**src/rtl/l6_ctrl_pkg.sv**
```systemverilog
// Shared constants for the Lab 6 step controller.
//   - control FSM state encoding (2 bits)
//   - default parameter values used by l6_step_ctrl and key_debounce
package l6_ctrl_pkg;

   localparam logic [1:0] S_IDLE = 2'd0;
   localparam logic [1:0] S_RUN  = 2'd1;
   localparam logic [1:0] S_DONE = 2'd2;

   localparam int DEB_CYCLES_DEF = 16;
   localparam int RATE_W_DEF     = 24;
   localparam int PAT_W_DEF      = 16;

endpackage

```
**src/rtl/key_debounce.sv**
```systemverilog
// Pushbutton conditioner: 2-flop synchronizer, stability counter, falling-edge detect.
// Ports:
//   clk    system clock
//   rst    asynchronous active-low reset
//   key_n  raw pushbutton, low = pressed, asynchronous to clk
//   level  debounced key level (1 = released)
//   press  one-cycle pulse on a debounced 1->0 transition
module key_debounce
   import l6_ctrl_pkg::*;
#(
   parameter int DEB_CYCLES = DEB_CYCLES_DEF
) (
   input  logic clk,
   input  logic rst,
   input  logic key_n,
   output logic level,
   output logic press
);

   localparam int CNT_W = $clog2(DEB_CYCLES + 1);

   logic             sync1_q, sync2_q;
   logic             level_q, level_d;
   logic             press_q, press_d;
   logic [CNT_W-1:0] cnt_q, cnt_d;

   // The level only flips once the counter has already reached DEB_CYCLES and the
   // sample still disagrees, so a bounce shorter than DEB_CYCLES cycles never lands.
   always_comb begin
      level_d = level_q;
      cnt_d   = '0;
      if (sync2_q != level_q) begin
         if (cnt_q == CNT_W'(DEB_CYCLES)) begin
            level_d = sync2_q;
         end else begin
            cnt_d = cnt_q + 1'b1;
         end
      end
      press_d = level_q & ~level_d;
   end

   // Synchronizer resets to "released" so reset release never looks like a press.
   always_ff @(posedge clk or negedge rst) begin
      if (!rst) begin
         sync1_q <= 1'b1;
         sync2_q <= 1'b1;
         level_q <= 1'b1;
         press_q <= 1'b0;
         cnt_q   <= '0;
      end else begin
         sync1_q <= key_n;
         sync2_q <= sync1_q;
         level_q <= level_d;
         press_q <= press_d;
         cnt_q   <= cnt_d;
      end
   end

   assign level = level_q;
   assign press = press_q;

endmodule

```
**src/rtl/l6_step_ctrl.sv**
```systemverilog
// Step controller for the Lab 6 sequence-detector FSM. Produces single-cycle step
// enables from a debounced key (manual) or an auto-run divider, and supplies w
// either live from w_in or from a preloaded playback pattern.
// Ports:
//   clk      system clock
//   rst      asynchronous active-low reset
//   key_n    raw pushbutton, low = pressed
//   run      0 = manual (key), 1 = auto (timer)
//   rate     auto period minus one, in clk cycles
//   load     pattern load strobe
//   pattern  playback bits, bit 0 played first
//   w_in     live w source used in S_IDLE
//   step     one-cycle FSM enable (registered)
//   w        FSM input, valid with step (registered, holds otherwise)
//   pos      number of pattern bits already played
//   done     pattern exhausted
//
// state  | meaning
// S_IDLE | live stepping, w taken from w_in
// S_RUN  | playback, w taken from shift register bit 0
// S_DONE | pattern exhausted, steps suppressed until press or load
module l6_step_ctrl
   import l6_ctrl_pkg::*;
#(
   parameter int DEB_CYCLES = DEB_CYCLES_DEF,
   parameter int RATE_W     = RATE_W_DEF,
   parameter int PAT_W      = PAT_W_DEF
) (
   input  logic                       clk,
   input  logic                       rst,
   input  logic                       key_n,
   input  logic                       run,
   input  logic [RATE_W-1:0]          rate,
   input  logic                       load,
   input  logic [PAT_W-1:0]           pattern,
   input  logic                       w_in,
   output logic                       step,
   output logic                       w,
   output logic [$clog2(PAT_W+1)-1:0] pos,
   output logic                       done
);

   localparam int POS_W = $clog2(PAT_W + 1);

   logic              key_level;
   logic              press;
   logic              tick;
   logic              trig;

   logic [RATE_W-1:0] div_q, div_d;
   logic [1:0]        state_q, state_d;
   logic [PAT_W-1:0]  shreg_q, shreg_d;
   logic [POS_W-1:0]  pos_q, pos_d;
   logic              step_q, step_d;
   logic              w_q, w_d;

   key_debounce #(
      .DEB_CYCLES (DEB_CYCLES)
   ) u_key_debounce (
      .clk   (clk),
      .rst   (rst),
      .key_n (key_n),
      .level (key_level),
      .press (press)
   );

   // Plain increment with natural wrap: if rate drops below the current count the
   // divider runs up to all-ones and wraps before it can match again.
   always_comb begin
      tick  = run && (div_q == rate);
      div_d = '0;
      if (run && !tick) begin
         div_d = div_q + 1'b1;
      end
   end

   assign trig = run ? tick : press;

   always_comb begin
      state_d = state_q;
      shreg_d = shreg_q;
      pos_d   = pos_q;
      step_d  = 1'b0;
      w_d     = w_q;
      case (state_q)
         S_IDLE: begin
            if (load) begin
               shreg_d = pattern;
               pos_d   = '0;
               state_d = S_RUN;
            end else if (trig) begin
               step_d = 1'b1;
               w_d    = w_in;
            end
         end
         S_RUN: begin
            if (load) begin
               shreg_d = pattern;
               pos_d   = '0;
            end else if (trig) begin
               step_d  = 1'b1;
               w_d     = shreg_q[0];
               shreg_d = shreg_q >> 1;
               pos_d   = pos_q + 1'b1;
               if (pos_q + 1'b1 == POS_W'(PAT_W)) begin
                  state_d = S_DONE;
               end
            end
         end
         S_DONE: begin
            if (load) begin
               shreg_d = pattern;
               pos_d   = '0;
               state_d = S_RUN;
            end else if (press && !run) begin
               pos_d   = '0;
               state_d = S_IDLE;
            end
         end
         default: begin
            state_d = S_IDLE;
         end
      endcase
   end

   always_ff @(posedge clk or negedge rst) begin
      if (!rst) begin
         div_q   <= '0;
         state_q <= S_IDLE;
         shreg_q <= '0;
         pos_q   <= '0;
         step_q  <= 1'b0;
         w_q     <= 1'b0;
      end else begin
         div_q   <= div_d;
         state_q <= state_d;
         shreg_q <= shreg_d;
         pos_q   <= pos_d;
         step_q  <= step_d;
         w_q     <= w_d;
      end
   end

   assign step = step_q;
   assign w    = w_q;
   assign pos  = pos_q;
   assign done = (state_q == S_DONE);

endmodule

```
**config.mk**
```make
export PLATFORM = ihp-sg13g2
export DESIGN_NAME = l6_step_ctrl
export DESIGN_NICKNAME = d
export VERILOG_FILES = /design/src/rtl/l6_ctrl_pkg.sv /design/src/rtl/key_debounce.sv /design/src/rtl/l6_step_ctrl.sv
export SDC_FILE = /design/constraint.sdc
export NUM_CORES = 1
export LEC_CHECK = 0
export ABC_AREA = 0
export BUFFER_PORTS_ARGS = -buffer_cell sg13g2_buf_2
export CAP_MARGIN = 10
export CORE_AREA = 18 18 170 173
export CTS_BUF_LIST = sg13g2_buf_8
export DETAILED_ROUTE_END_ITERATION = 8
export DIE_AREA = 0 0 188 191
export PLACE_DENSITY_LB_ADDON = 0.12
export SLEW_MARGIN = 20
export SYNTH_ARGS = -nofsm -noshare
export SYNTH_HDL_FRONTEND = slang
export SYNTH_SLANG_ARGS = --single-unit
```
**constraint.sdc**
```tcl
create_clock -name clk -period 3.6 [get_ports clk]
set_input_delay 0.36 -clock clk [delete_from_list [all_inputs] [get_ports clk]]
set_output_delay 0.36 -clock clk [all_outputs]
set_load 0.005 [all_outputs]
```
**ihp-sg13g2_excerpts/config.mk**
```make
# From ihp-sg13g2/config.mk (excerpt)
# The design's config.mk overrides what is set with ?=.
export DONT_USE_CELLS += \
sg13g2_lgcp_1 \
sg13g2_sighold \
sg13g2_slgcp_1 \
sg13g2_dfrbp_2
export CORE_MARGIN ?= 17.5
export PLACE_DENSITY ?= 0.65
export MIN_ROUTING_LAYER    ?= Metal2
export MAX_ROUTING_LAYER    ?= Metal5
```
**ihp-sg13g2_excerpts/tech.lef**
```lef
# From ihp-sg13g2/lef/sg13g2_tech.lef (excerpt)
LAYER Metal2
  TYPE ROUTING ;
  DIRECTION VERTICAL ;
  PITCH 0.48 ;
  WIDTH 0.20 ;
END Metal2
LAYER Metal3
  TYPE ROUTING ;
  DIRECTION HORIZONTAL ;
  PITCH 0.42 ;
  WIDTH 0.20 ;
END Metal3
LAYER Metal4
  TYPE ROUTING ;
  DIRECTION VERTICAL ;
  PITCH 0.48 ;
  WIDTH 0.20 ;
END Metal4
LAYER Metal5
  TYPE ROUTING ;
  DIRECTION HORIZONTAL ;
  PITCH 0.42 ;
  WIDTH 0.20 ;
END Metal5
# From ihp-sg13g2/lef/sg13g2_stdcell.lef (excerpt)
SITE CoreSite
  CLASS CORE ;
  SIZE 0.48 BY 3.78 ;
END CoreSite
```
**ihp-sg13g2_excerpts/setRC.tcl**
```tcl
# From ihp-sg13g2/setRC.tcl (excerpt)
# Resistance in kohm and capacitance in pF, per um of wire. Final timing uses extracted values instead.
set_layer_rc -layer Metal2 -resistance 2.53519E-03 -capacitance 1.69121E-04
set_layer_rc -layer Metal3 -resistance 1.54329E-03 -capacitance 1.82832E-04
set_layer_rc -layer Metal4 -resistance 6.31424E-04 -capacitance 1.66454E-04
set_layer_rc -layer Metal5 -resistance 6.84051E-04 -capacitance 8.57431E-05
set_wire_rc -signal -resistance 2.07259E-03 -capacitance 1.73072E-04
set_wire_rc -clock -resistance 2.48603E-03 -capacitance 1.44812E-04
```
**ihp-sg13g2_excerpts/cells.lib**
```liberty
/* Parts of the Liberty data used for synthesis and timing (excerpt, values as in the source). It
   holds, for a selection of cell families, the type with the most instances after synthesis (run
   1). It also covers part of the worst setup path after synthesis (run 1). Some of that path's arcs
   have their delay table, with only the index points near the path's slews and loads. Where several
   tables fit an arc's edges, the slowest sets its delay; tables that set no delay on this path are
   left out. Further tables are examples, with their first few index points only. Other cells,
   attributes and tables are omitted. */
/* ihp-sg13g2/lib/sg13g2_stdcell_typ_1p20V_25C.lib */
library (sg13g2_stdcell_typ_1p20V_25C) {
  delay_model : table_lookup;
  capacitive_load_unit (1,pf);
  leakage_power_unit : "1pW";
  time_unit : "1ns";
  voltage_unit : "1V";
  input_threshold_pct_fall : 50;
  input_threshold_pct_rise : 50;
  nom_temperature : 25;
  nom_voltage : 1.2;
  output_threshold_pct_fall : 50;
  output_threshold_pct_rise : 50;
  slew_lower_threshold_pct_fall : 20;
  slew_lower_threshold_pct_rise : 20;
  slew_upper_threshold_pct_fall : 80;
  slew_upper_threshold_pct_rise : 80;
  operating_conditions (sg13g2_stdcell_typ_1p20V_25C) {
    process : 1;
    temperature : 25;
    voltage : 1.2;
  }
  power_lut_template (POWER_7x7ds1) {
    variable_1 : input_transition_time;
    variable_2 : total_output_net_capacitance;
  }
  lu_table_template (TIMING_DELAY_7x7ds1) {
    variable_1 : input_net_transition;
    variable_2 : total_output_net_capacitance;
  }
  power_lut_template (passive_POWER_7x1ds1) {
    variable_1 : input_transition_time;
  }
  cell (sg13g2_a21o_1) {
    area : 12.7008;
    pin (X) {
      direction : "output";
      function : "((A1*A2)+B1)";
      timing () {
        related_pin : "A2";
        timing_sense : positive_unate;
        timing_type : combinational;
        when : "!B1";
        cell_fall (TIMING_DELAY_7x7ds1) {
          index_1 ("0.0966, 0.174");
          index_2 ("0.001, 0.0234");
          values ( \
            "0.131804, 0.196942", \
            "0.153553, 0.220067" \
          );
        }
      }
    }
    pin (A1) {
      direction : "input";
      capacitance : 0.00271758;
    }
    pin (A2) {
      direction : "input";
      capacitance : 0.00280734;
    }
    pin (B1) {
      direction : "input";
      capacitance : 0.00263163;
    }
  }
  cell (sg13g2_buf_16) {
    area : 45.36;
    pin (X) {
      direction : "output";
      function : "A";
      timing () {
        related_pin : "A";
        timing_sense : positive_unate;
        timing_type : combinational;
        cell_fall (TIMING_DELAY_7x7ds1) {
          index_1 ("0.0186, 0.0966");
          index_2 ("0.001, 0.3744, 0.624");
          values ( \
            "0.0631229, 0.12956, 0.165312", \
            "0.100157, 0.167888, 0.203552" \
          );
        }
      }
    }
    pin (A) {
      direction : "input";
      capacitance : 0.0170499;
    }
  }
  cell (sg13g2_dfrbpq_1) {
    area : 48.9888;
    cell_leakage_power : 510.516;
    pin (Q) {
      direction : "output";
      function : "IQ";
    }
    pin (CLK) {
      direction : "input";
      capacitance : 0.00276968;
      internal_power () {
        rise_power (passive_POWER_7x1ds1) {
          index_1 ("0.0186, 0.0966, 0.174");
          values ( \
            "0.0110468, 0.0106605, 0.0106869" \
          );
        }
      }
    }
    pin (D) {
      direction : "input";
      capacitance : 0.00141962;
    }
    pin (RESET_B) {
      direction : "input";
      capacitance : 0.00508666;
    }
    ff (IQ,IQN) {
      clear : "RESET_B'";
      clocked_on : "CLK";
      next_state : "D";
    }
  }
  cell (sg13g2_nand4_1) {
    area : 10.8864;
    pin (Y) {
      direction : "output";
      function : "!(A*B*C*D)";
      timing () {
        related_pin : "D";
        timing_sense : negative_unate;
        timing_type : combinational;
        cell_fall (TIMING_DELAY_7x7ds1) {
          index_1 ("0.0186, 0.0966");
          index_2 ("0.001, 0.0234");
          values ( \
            "0.0829563, 0.26089", \
            "0.108794, 0.289985" \
          );
        }
      }
    }
    pin (A) {
      direction : "input";
      capacitance : 0.00287103;
    }
    pin (B) {
      direction : "input";
      capacitance : 0.00301034;
    }
    pin (C) {
      direction : "input";
      capacitance : 0.00302907;
    }
    pin (D) {
      direction : "input";
      capacitance : 0.00299934;
    }
  }
  cell (sg13g2_nor2_1) {
    area : 7.2576;
    cell_leakage_power : 82.9235;
    pin (Y) {
      direction : "output";
      function : "!(A+B)";
    }
    pin (A) {
      direction : "input";
      capacitance : 0.00304068;
    }
    pin (B) {
      direction : "input";
      capacitance : 0.00291906;
    }
  }
  cell (sg13g2_nor4_2) {
    area : 21.7728;
    pin (Y) {
      direction : "output";
      function : "!(A+B+C+D)";
      timing () {
        related_pin : "A";
        timing_sense : negative_unate;
        timing_type : combinational;
        cell_rise (TIMING_DELAY_7x7ds1) {
          index_1 ("0.0186, 0.0966, 0.174");
          index_2 ("0.001, 0.0468");
          values ( \
            "0.111204, 0.386114", \
            "0.13666, 0.41212", \
            "0.153314, 0.431654" \
          );
        }
      }
    }
    pin (A) {
      direction : "input";
      capacitance : 0.00575888;
    }
    pin (B) {
      direction : "input";
      capacitance : 0.00571716;
    }
    pin (C) {
      direction : "input";
      capacitance : 0.00567206;
    }
    pin (D) {
      direction : "input";
      capacitance : 0.00553397;
    }
  }
  cell (sg13g2_xnor2_1) {
    area : 14.5152;
    cell_leakage_power : 194.767;
    pin (Y) {
      direction : "output";
      function : "!(A^B)";
      timing () {
        related_pin : "B";
        timing_sense : positive_unate;
        timing_type : combinational;
        when : "A";
        cell_rise (TIMING_DELAY_7x7ds1) {
          index_1 ("0.0186, 0.0966");
          index_2 ("0.001, 0.0234");
          values ( \
            "0.0680719, 0.134896", \
            "0.100331, 0.168662" \
          );
        }
      }
      internal_power () {
        related_pin : "B";
        rise_power (POWER_7x7ds1) {
          index_1 ("0.0186, 0.0966");
          index_2 ("0.001, 0.0234, 0.039");
          values ( \
            "0.00795466, 0.0079216, 0.00774113", \
            "0.00761747, 0.00777512, 0.00773681" \
          );
        }
      }
    }
    pin (A) {
      direction : "input";
      capacitance : 0.00562179;
    }
    pin (B) {
      direction : "input";
      capacitance : 0.00508831;
    }
  }
}
```
==> Yosys cells after proc, flatten, opt, wreduce, memory -nomap -nowiden <==
Index checks and enable logic that the tools add are counted.
{ "word_totals": {"register_bits": 58, "in_bits": 46, "output_inout_bits": 8, "elab_cells": 77} }
{ "op_classes": {"n_addsub": 3, "n_eq_ne": 15, "mux": 31, "bitwise_logic": 2, "reduce_logical": 15} }
{ "op_table": {"columns": ["cell", "n"], "rows": [
  ["two-way mux 16 bit", 3],
  ["two-way mux 5 bit", 7],
  ["one-hot mux 16 bit (2 select lines)", 1],
  ["adder 24 x 1 -> 24 bit (second input constant)", 1],
  ["== test 24 bit", 1],
  ["two-way mux 24 bit", 1],
  ["one-hot mux 5 bit (3 select lines)", 1],
  ["two-way mux 2 bit", 6],
  ["!= test 2 bit (second input constant)", 6],
  ["adder 5 x 1 -> 5 bit (second input constant)", 2],
  ["== test 5 bit (second input constant)", 2],
  ["two-way mux 1 bit", 10],
  ["AND reduction 5 bit", 2],
  ["one-hot mux 2 bit (3 select lines)", 1],
  ["AND reduction 4 bit", 1],
  ["nonzero test 2 bit", 2],
  ["OR reduction 2 bit", 2],
  ["logical AND 1 bit", 3],
  ["!= test 3 x 2 -> 1 bit (second input constant)", 1],
  ["!= test 3 bit (second input constant)", 1],
  ["AND reduction 3 bit", 1],
  ["nonzero test 3 bit", 1],
  ["== test 2 x 1 -> 1 bit (second input constant)", 1],
  ["== test 2 bit (second input constant)", 1],
  ["7 further kinds", 8]
]} }

==> Longest topological paths before layout <==
Gate-level depths: netlist (run 1).
{ "logic_depth": {"ltp_word": 6, "depth_mapped": 8, "ltp_nobuf": 6} }

==> Cells and area by module <==
Synthesis (run 1) repeated with hierarchy kept, for this count alone.
{ "unflattened": {"hier_cells": 356, "hier_area_um2": 5858.6} }
{ "modules_own_cells": {"columns": ["module", "instances", "cells_per_inst", "area_each_um2", "seq_area_each_um2"], "rows": [
  ["l6_step_ctrl", 1, 324, 5178.2, 2400.5],
  ["key_debounce", 1, 32, 680.4, 440.9]
]} }

==> Worst setup path before layout (run 1) <==
No wires, ideal clock.
{ "synth_path": {"kind": "input to register", "start": "input port rate[15]", "end": "register shreg_q[10]", "setup_ns": 0.118, "arrival_time_ns": 1.409, "required_time_ns": 3.482, "slack_ns": 2.073, "path_stages": 8, "n_path_buf": 2, "cell_sequence": "xnor2_1 > nand4_1 > nor4_2 > a21oi_2 > a21o_1 > buf_8 > buf_16 > mux2_1"} }
{ "synth_via": {"elab_chain_cells": 5} }
{ "synth_rtl": {"columns": ["element", "line", "text"], "rows": [
  ["from (decl)", "l6_step_ctrl.sv:33", "input logic [RATE_W-1:0] rate,"],
  ["== test 24 bit", "l6_step_ctrl.sv:70", "tick = run && (div_q == rate);"],
  ["logical AND 1 bit", "l6_step_ctrl.sv:70", null],
  ["two-way mux 1 bit", "l6_step_ctrl.sv:77", "assign trig = run ? tick : press;"],
  ["!= test 3 bit (no source line)", null, null],
  ["AND reduction 3 bit (no source line)", null, null],
  ["to (signal assigned)", "l6_step_ctrl.sv:137", "shreg_q <= shreg_d;"],
  ["to (decl)", "l6_step_ctrl.sv:52", "logic [PAT_W-1:0] shreg_q, shreg_d;"]
]} }
No other way between the ends.
A chain may end at the register's enable or synchronous reset.

==> Worst setup path after layout (run 1) <==
{ "layout_path": {"start": "register div_q[22]", "end": "register shreg_q[13]"} }
{ "layout_via": {"elab_chain_cells": 5} }
{ "layout_rtl": {"columns": ["element", "line", "text"], "rows": [
  ["from (decl)", "l6_step_ctrl.sv:50", "logic [RATE_W-1:0] div_q, div_d;"],
  ["from (signal assigned)", "l6_step_ctrl.sv:135", "div_q <= div_d;"],
  ["== test 24 bit", "l6_step_ctrl.sv:70", null],
  ["logical AND 1 bit", "l6_step_ctrl.sv:70", null],
  ["two-way mux 1 bit", "l6_step_ctrl.sv:77", null],
  ["!= test 3 bit (no source line)", null, null],
  ["AND reduction 3 bit (no source line)", null, null]
]} }
No other way between the ends.

==> Use of the excerpt's cells after synthesis (run 1) <==
{ "synth_cells_by_type": {"columns": ["cell_type", "n", "area_um2"], "rows": [
  ["dfrbpq_1", 58, 2841.4],
  ["xnor2_1", 34, 493.5],
  ["nor2_1", 34, 246.8],
  ["nand4_1", 17, 185.1],
  ["a21o_1", 2, 25.4],
  ["buf_16", 1, 45.4],
  ["nor4_2", 1, 21.8],
  ["other types (23)", 160, 1818.0],
  ["all cells", 307, 5677.2]
]} }

==> Worst setup path after synthesis (run 1), arc by arc <==
No wires, ideal clock.
{ "synth_launch": {"kind": "input to register", "input_arrival_ns": 0.3600} }
{ "synth_path_arcs": {"columns": ["cell_type", "pins", "edge_in_out", "input_transition_ns", "output_load_pF", "cell_delay_ns"], "rows": [
  ["xnor2_1", "B->Y", "rise->rise", 0.0000, 0.0031, 0.0667],
  ["nand4_1", "D->Y", "rise->fall", 0.0612, 0.0058, 0.1358],
  ["nor4_2", "A->Y", "fall->rise", 0.1060, 0.0174, 0.2374],
  ["a21oi_2", "A1->Y", "rise->fall", 0.2099, 0.0256, 0.1612],
  ["a21o_1", "A2->X", "fall->fall", 0.1215, 0.0084, 0.1605],
  ["buf_8", "A->X", "fall->fall", 0.0441, 0.0417, 0.0896],
  ["buf_16", "A->X", "fall->fall", 0.0318, 0.0500, 0.0782],
  ["mux2_1", "S->X", "fall->rise", 0.0257, 0.0014, 0.1199]
]} }
{ "synth_capture": {"arrival_time_ns": 1.4093, "required_time_ns": 3.4822, "slack_ns": 2.0729} }

==> flow_summary.json, run 1 <==
{
  "synth_cells": 307,
  "grt_pass1_wl_um": 16900,
  "wl_metal2_um": 5740,
  "violations": "fanout limit",
  "cts.path.max_buffers": 2,
  "finalCriticalPeriod_ps": 1740,
  "place.gp.congestion": 0.481,
  "required_ps": 3700,
  "period_share": 0.482,
  "rows": 40,
  "track_usage": 0.0424,
  "dieArea_um2": 35900,
  "power.internal_mw": 1.32,
  "pwr-share-seq": 0.590,
  "swShare": 0.160,
  "via_per_inst": 5.87,
  "grt_antenna_before_repair": 0,
  "cts_root_buffer": "buf_8",
  "fmax_mhz": 576,
  "clkTransAtPathRegs_ps": 30,
  "num-fill-cells": 1565,
  "p_leak_nw": 1050,
  "final_antenna_net_count": 0,
  "power.share.clock": 0.347,
  "rsz0062_at_grt": "no",
  "num_io_pins": 54,
  "startpoint_type": "flop",
  "power_density_nw_per_um2": 238,
  "cp_cell_sequence": "xnor2_1, nand4_1, nor4_2, a21oi_2, a21o_1, buf_1, mux2_1",
  "synth-main-ff-cell": "dfrbpq_1",
  "core_area_um2": 22900,
  "antenna_cells": 0,
  "syn-mean-instance-area_um2": 18.5,
  "setup_viol_count_final": 0,
  "multiInputGateArea_um2": 2660,
  "vdd_drop_max_v": 0.00321,
  "ys_warn_count": 1,
  "regArea_um2": 2840,
  "portBuffers": 53,
  "maxSlewViolCount": 0,
  "drcViolationCount": 0,
  "slew_headroom": 0.832,
  "final_hold_viol_count": 0,
  "htreeDepth": 4,
  "path_max_fanout": 8,
  "arrival_ps": 1840,
  "die_w_um": 188,
  "dr_total_vias": 2302,
  "tightest_slew_ps": 421,
  "dr_wl_metal3_um": 4970,
  "status": "finished with violations",
  "cts_resized": 0,
  "slowest_delay_ps": 290,
  "critPathSlowestCell": "nor4_2",
  "drt_iter0_markers": 81,
  "design_power_total_mw": 1.57,
  "initial_core_util": 0.248,
  "wl_metal4_um": 86,
  "cp-end-kind": "flop",
  "cts_buffers": 17,
  "syn2layout_area_growth_pct": 16.3,
  "clock-sinks": 58,
  "grt_start_max_net_pins": 17,
  "synth_top_area_frac": 0.500,
  "clkLatencyLatePin_ps": 220,
  "grt_pass1_vias": 2600,
  "p_comb_frac": 0.063,
  "netlist_area_um2": 5680,
  "fp.dieH_um": 191,
  "yosys-top-cells-area": "dfrbpq_1 50%, mux2_1 8.9%, xnor2_1 8.7%",
  "ys_ff_latch": 58,
  "gr-total-overflow": 0,
  "hpwl_um": 8370,
  "hold_buffers": 0,
  "hold_class": "reg -> reg",
  "avgRoutedWirePerCell_um": 27.5,
  "finClkSkew_ps": 4.20,
  "seq_area_frac_synth": 0.500,
  "final_nets": 434,
  "n_tap_cell": 0,
  "yosysUniqueCellTypes": 30,
  "synthesis.nets": 353,
  "drive_above_1_share": 0.207,
  "cts_setup_buffers": 0,
  "path_class": "reg -> reg",
  "cts_tree": "built",
  "p_switching_mw": 0.252,
  "drv_fanout": 1,
  "drtPass1Iterations": 4,
  "setup_tns_ps": 0,
  "drt_wl_total_um": 10800,
  "maxCapViolCount": 0,
  "synth_top_cell_by_area": "dfrbpq_1"
}
logic make-up after synthesis:
| kind of cell | synth area share |
|---|---|
| buf+inv | 0.0310 |
| compound gates | 0.0444 |
| mux | 0.107 |
| simple gates | 0.187 |
| xor+xnor | 0.130 |
| flops | 0.500 |
power groups by stage:
stage | sequential (mW) | clock (mW) | combinational [mW]
6_report | 0.930 | 0.546 | 0.0985
5_1_grt | 0.933 | 0.589 | 0.108
4_1_cts | 0.931 | 0.561 | 0.100
3_5_place_dp | 0.938 | 0 | 0.100
3_3_place_gp | 0.938 | 0 | 0.0997
2_1_floorplan | 0.933 | 0 | 0.0651
registers in the layout, indices dropped and copies added, names as in the netlist:
name and cells:
div_q 24, shreg_q 16, pos 5, u_key_debounce.cnt_q 5, state_q 2, step 1, u_key_debounce.level 1, u_key_debounce.press 1
u_key_debounce.sync1_q 1, u_key_debounce.sync2_q 1, w 1
critical path, delay by kind of cell (launching register included):
kind	cells	cell delay (ps)
XOR/XNOR	1	150
AND/OR/NAND/NOR	2	490
AO/OA/AOI/OAI	2	370
multiplexers	1	170
buffers and inverters	1	230
flip-flops	1	210
Yosys cell counts, types with 3 or more instances:
library cell,instances
nor2b_1,4
xnor2_1,34
or3_2,3
buf_1,8
mux2_1,28
o21ai_1,16
nand4_1,17
nand3_1,15
nor3_1,9
nor2_1,34
xor2_1,17
mux2_2,5
inv_1,9
dfrbpq_1,58
nand2_1,27
a21oi_1,5
layout make-up:
type                    count  area share
inverters                   9     0.00742
clock buffers              17      0.0607
repair buffers             72      0.0937
multi-input cells         230       0.403
clock inverters             6     0.00495
flip-flops and latches     58       0.430
layer usage:
layer	global-route usage	vias up	part of all wire
Metal2	0.102	1017	0.53
Metal1	-	1264	-
Metal4	0	0	0.0080
Metal5	0	-	0
Metal3	0.0710	21	0.46
placed cells by master (no fill, tap or decap), drive strengths merged:
cell and count:
buf 89, dfrbpq 58, xnor2 34, nor2 34, mux2 33, nand2 27
xor2 17, nand4 17, o21ai 16, inv 15, nand3 15, nor3 10
a21oi 6, nor2b 4, or3 3, and2 2, nand2b 2, a22oi 2
a21o 2, nor4 2, nand3b 1, or4 1, and3 1, or2 1
path summary, 6_finish.rpt:
kind / startpoint / slack (ps) / end / cells after the start
max: div_q[22]$_DFF_PN0_ / 1860 / shreg_q[13]$_DFFE_PN0P_ / 7
min: u_key_debounce.sync1_q$_DFF_PN1_ / 200 / u_key_debounce.sync2_q$_DFF_PN1_ / 0
max reg2reg: div_q[22]$_DFF_PN0_ / 1860 / shreg_q[13]$_DFFE_PN0P_ / 7
min reg2reg: u_key_debounce.sync1_q$_DFF_PN1_ / 200 / u_key_debounce.sync2_q$_DFF_PN1_ / 0
max in group asynchronous: rst / 2430 / shreg_q[2]$_DFFE_PN0P_ / 4
min in group asynchronous: rst / 330 / div_q[10]$_DFF_PN0_ / 1
through the flow:
stage	instance area, µm²	instances	util	hold slack (ps)	setup WS, ps
floorplan	5680	307	-	184	2070
global placement	6170	369	0.269	187	1630
detailed placement	6170	369	0.269	191	1600
CTS	6600	392	0.288	202	1790
global route	6600	392	0.288	206	1680
finish	6600	392	0.288	197	1860
No activity file was read; power rests on OpenSTA's default activity.
==> inputs of run 2 (changes only) <==
Clock period 3.6 ns to 1.6 ns, I/O delays scaled along.
==> run 2 against run 1 <==
Net effect:
- the flow still finishes with violations (fanout limit)
- highest routed layer unchanged
- clock power up 130%
- critical endpoint is now div_q[16]$_DFF_PN0_
- wire length up 3.1%
- non-clock buffer count up 16
- via count up 4.6%
- design area up 2.1%
- power up 130%
- sequential share of layout area down 0.90 points
- clock-buffer cell count unchanged
- first-iteration DRC count down 2.5%
- largest power group unchanged
==> flow_summary.json, run 2 (synthesis gave the netlist of run 1 again) <==
{
  "maxSlewViolCount": 0,
  "arrival_ps": 1540,
  "dr_total_vias": 2409,
  "regMostFlops": "div_q",
  "dieArea_um2": 35900,
  "top_regs": "div_q (24), shreg_q (16)",
  "setup_viol_count_final": 0,
  "cts_buffers": 17,
  "grt_pass1_vias": 2593,
  "status": "finished with violations",
  "drt_wl_total_um": 11100,
  "regArea_um2": 2840,
  "syn2layout_area_growth_pct": 18.8,
  "grt_pass1_wl_um": 17500,
  "place.gp.congestion": 0.484,
  "final_hold_viol_count": 0,
  "cts.path.max_buffers": 2,
  "num_io_pins": 54,
  "startpoint_type": "flop",
  "fin_area_um2": 6740,
  "via_per_inst": 5.90,
  "finalCriticalPeriod_ps": 1440,
  "hpwl_um": 8660,
  "largest_reg_flops": 24,
  "maxCapViolCount": 0,
  "grt_start_max_net_pins": 17,
  "drv_fanout": 1,
  "htreeDepth": 4,
  "num-fill-cells": 1564,
  "drt_iter0_markers": 79,
  "setup_tns_ps": 0,
  "clkLatencyLatePin_ps": 220,
  "portBuffers": 53,
  "drcViolationCount": 0,
  "fmax_mhz": 694,
  "placed_area_um2": 6300,
  "multiInputGateArea_um2": 2660,
  "violations": "fanout limit",
  "required_ps": 1700,
  "die_w_um": 188,
  "finClkSkew_ps": 5.22,
  "power_density_nw_per_um2": 526,
  "final_nets": 450,
  "final_common_cell": "buf_2",
  "p_leak_nw": 1040,
  "grt_antenna_before_repair": 0,
  "slew_headroom": 0.893,
  "cts_root_buffer": "buf_8",
  "track_usage": 0.0438,
  "rsz0062_at_grt": "no",
  "final_antenna_net_count": 0,
  "avgRoutedWirePerCell_um": 27.3,
  "fp.dieH_um": 191,
  "initial_core_util": 0.248,
  "design_power_total_mw": 3.55,
  "drive_above_1_share": 0.218,
  "clkTransAtPathRegs_ps": 30,
  "n_tap_cell": 0,
  "rows": 40,
  "antenna_cells": 0,
  "core_area_um2": 22900,
  "hold_class": "in -> reg",
  "drtPass1Iterations": 4,
  "hold_buffers": 0,
  "gr-total-overflow": 0,
  "tightest_slew_ps": 267,
  "vdd_drop_max_v": 0.00260,
  "cp-end-kind": "flop",
  "cts_tree": "built",
  "period_share": 0.900,
  "path_max_fanout": 7,
  "final_cell_mix": "59 x buf_2, 58 x dfrbpq_1, 34 x xnor2_1, 34 x nor2_1, 28 x mux2_1",
  "clock-sinks": 58,
  "path_class": "reg -> reg"
}
-- run 2: changes by cell type in the layout (fill, tap and decap cells not counted) --
| cell | previous run | this run |
|---|---|---|
| buf_4 | 0 | 2 |
| buf_1 | 19 | 27 |
| buf_2 | 53 | 59 |
-- run 2: final timing paths --
kind                                                    end  slack (ps)                             start  depth (start not counted)
min                        u_key_debounce.sync1_q$_DFF_PN1_          40                             key_n                          2
max                                     div_q[16]$_DFF_PN0_         160               div_q[22]$_DFF_PN0_                          8
max reg2reg                             div_q[16]$_DFF_PN0_         160               div_q[22]$_DFF_PN0_                          8
max in group asynchronous            shreg_q[5]$_DFFE_PN0P_         980                               rst                          3
min reg2reg                u_key_debounce.sync2_q$_DFF_PN1_         200  u_key_debounce.sync1_q$_DFF_PN1_                          0
min in group asynchronous                pos[2]$_DFFE_PN0P_         190                               rst                          1
-- run 2: layout make-up --
| type | count | share of cell area |
|---|---|---|
| clock buffer | 17 | 0.0595 |
| clock inverter | 6 | 0.00484 |
| multi-input combinational | 230 | 0.394 |
| timing repair buffer | 88 | 0.113 |
| sequential | 58 | 0.421 |
| inverter | 9 | 0.00726 |
-- run 2: critical path, stage by stage (launching register included) --
cell      delay, ps
dfrbpq_1        220
xnor2_1         150
nand4_1         180
nor4_2          190
buf_1           160
nand2_1          80
nand2_1         130
buf_2           160
nor2_1           50
-- run 2: layer usage --
metal   up-vias  part of all wire  global-route usage  wire, µm
Metal1     1294                 -                   -         -
Metal2     1103              0.54               0.109      6040
Metal3       12              0.45              0.0710      5050
Metal4        0            0.0038                   0        42
Metal5        -                 0                   0         0
-- run 2: stage by stage --
stage,worst slack (ps),hold WS (ps),std cells,util
2_1_floorplan,183,184,307,-
6_report,160,44.5,408,0.294
5_1_grt,6.30,26.0,408,0.294
4_1_cts,48.9,32.9,408,0.294
3_5_place_dp,60.3,187,385,0.275
3_3_place_gp,63.0,185,385,0.275
-- run 2: report_power, final --
group,internal (mW),switching (mW)
clock network,0.782,0.443
logic,0.137,0.0904
registers,2.06,0.0337
-- run 2: what timing repair did --
item,in CTS,in global routing
setup buffers,0,0
endpoints found under the setup margin,0,31
gates resized for setup,0,2
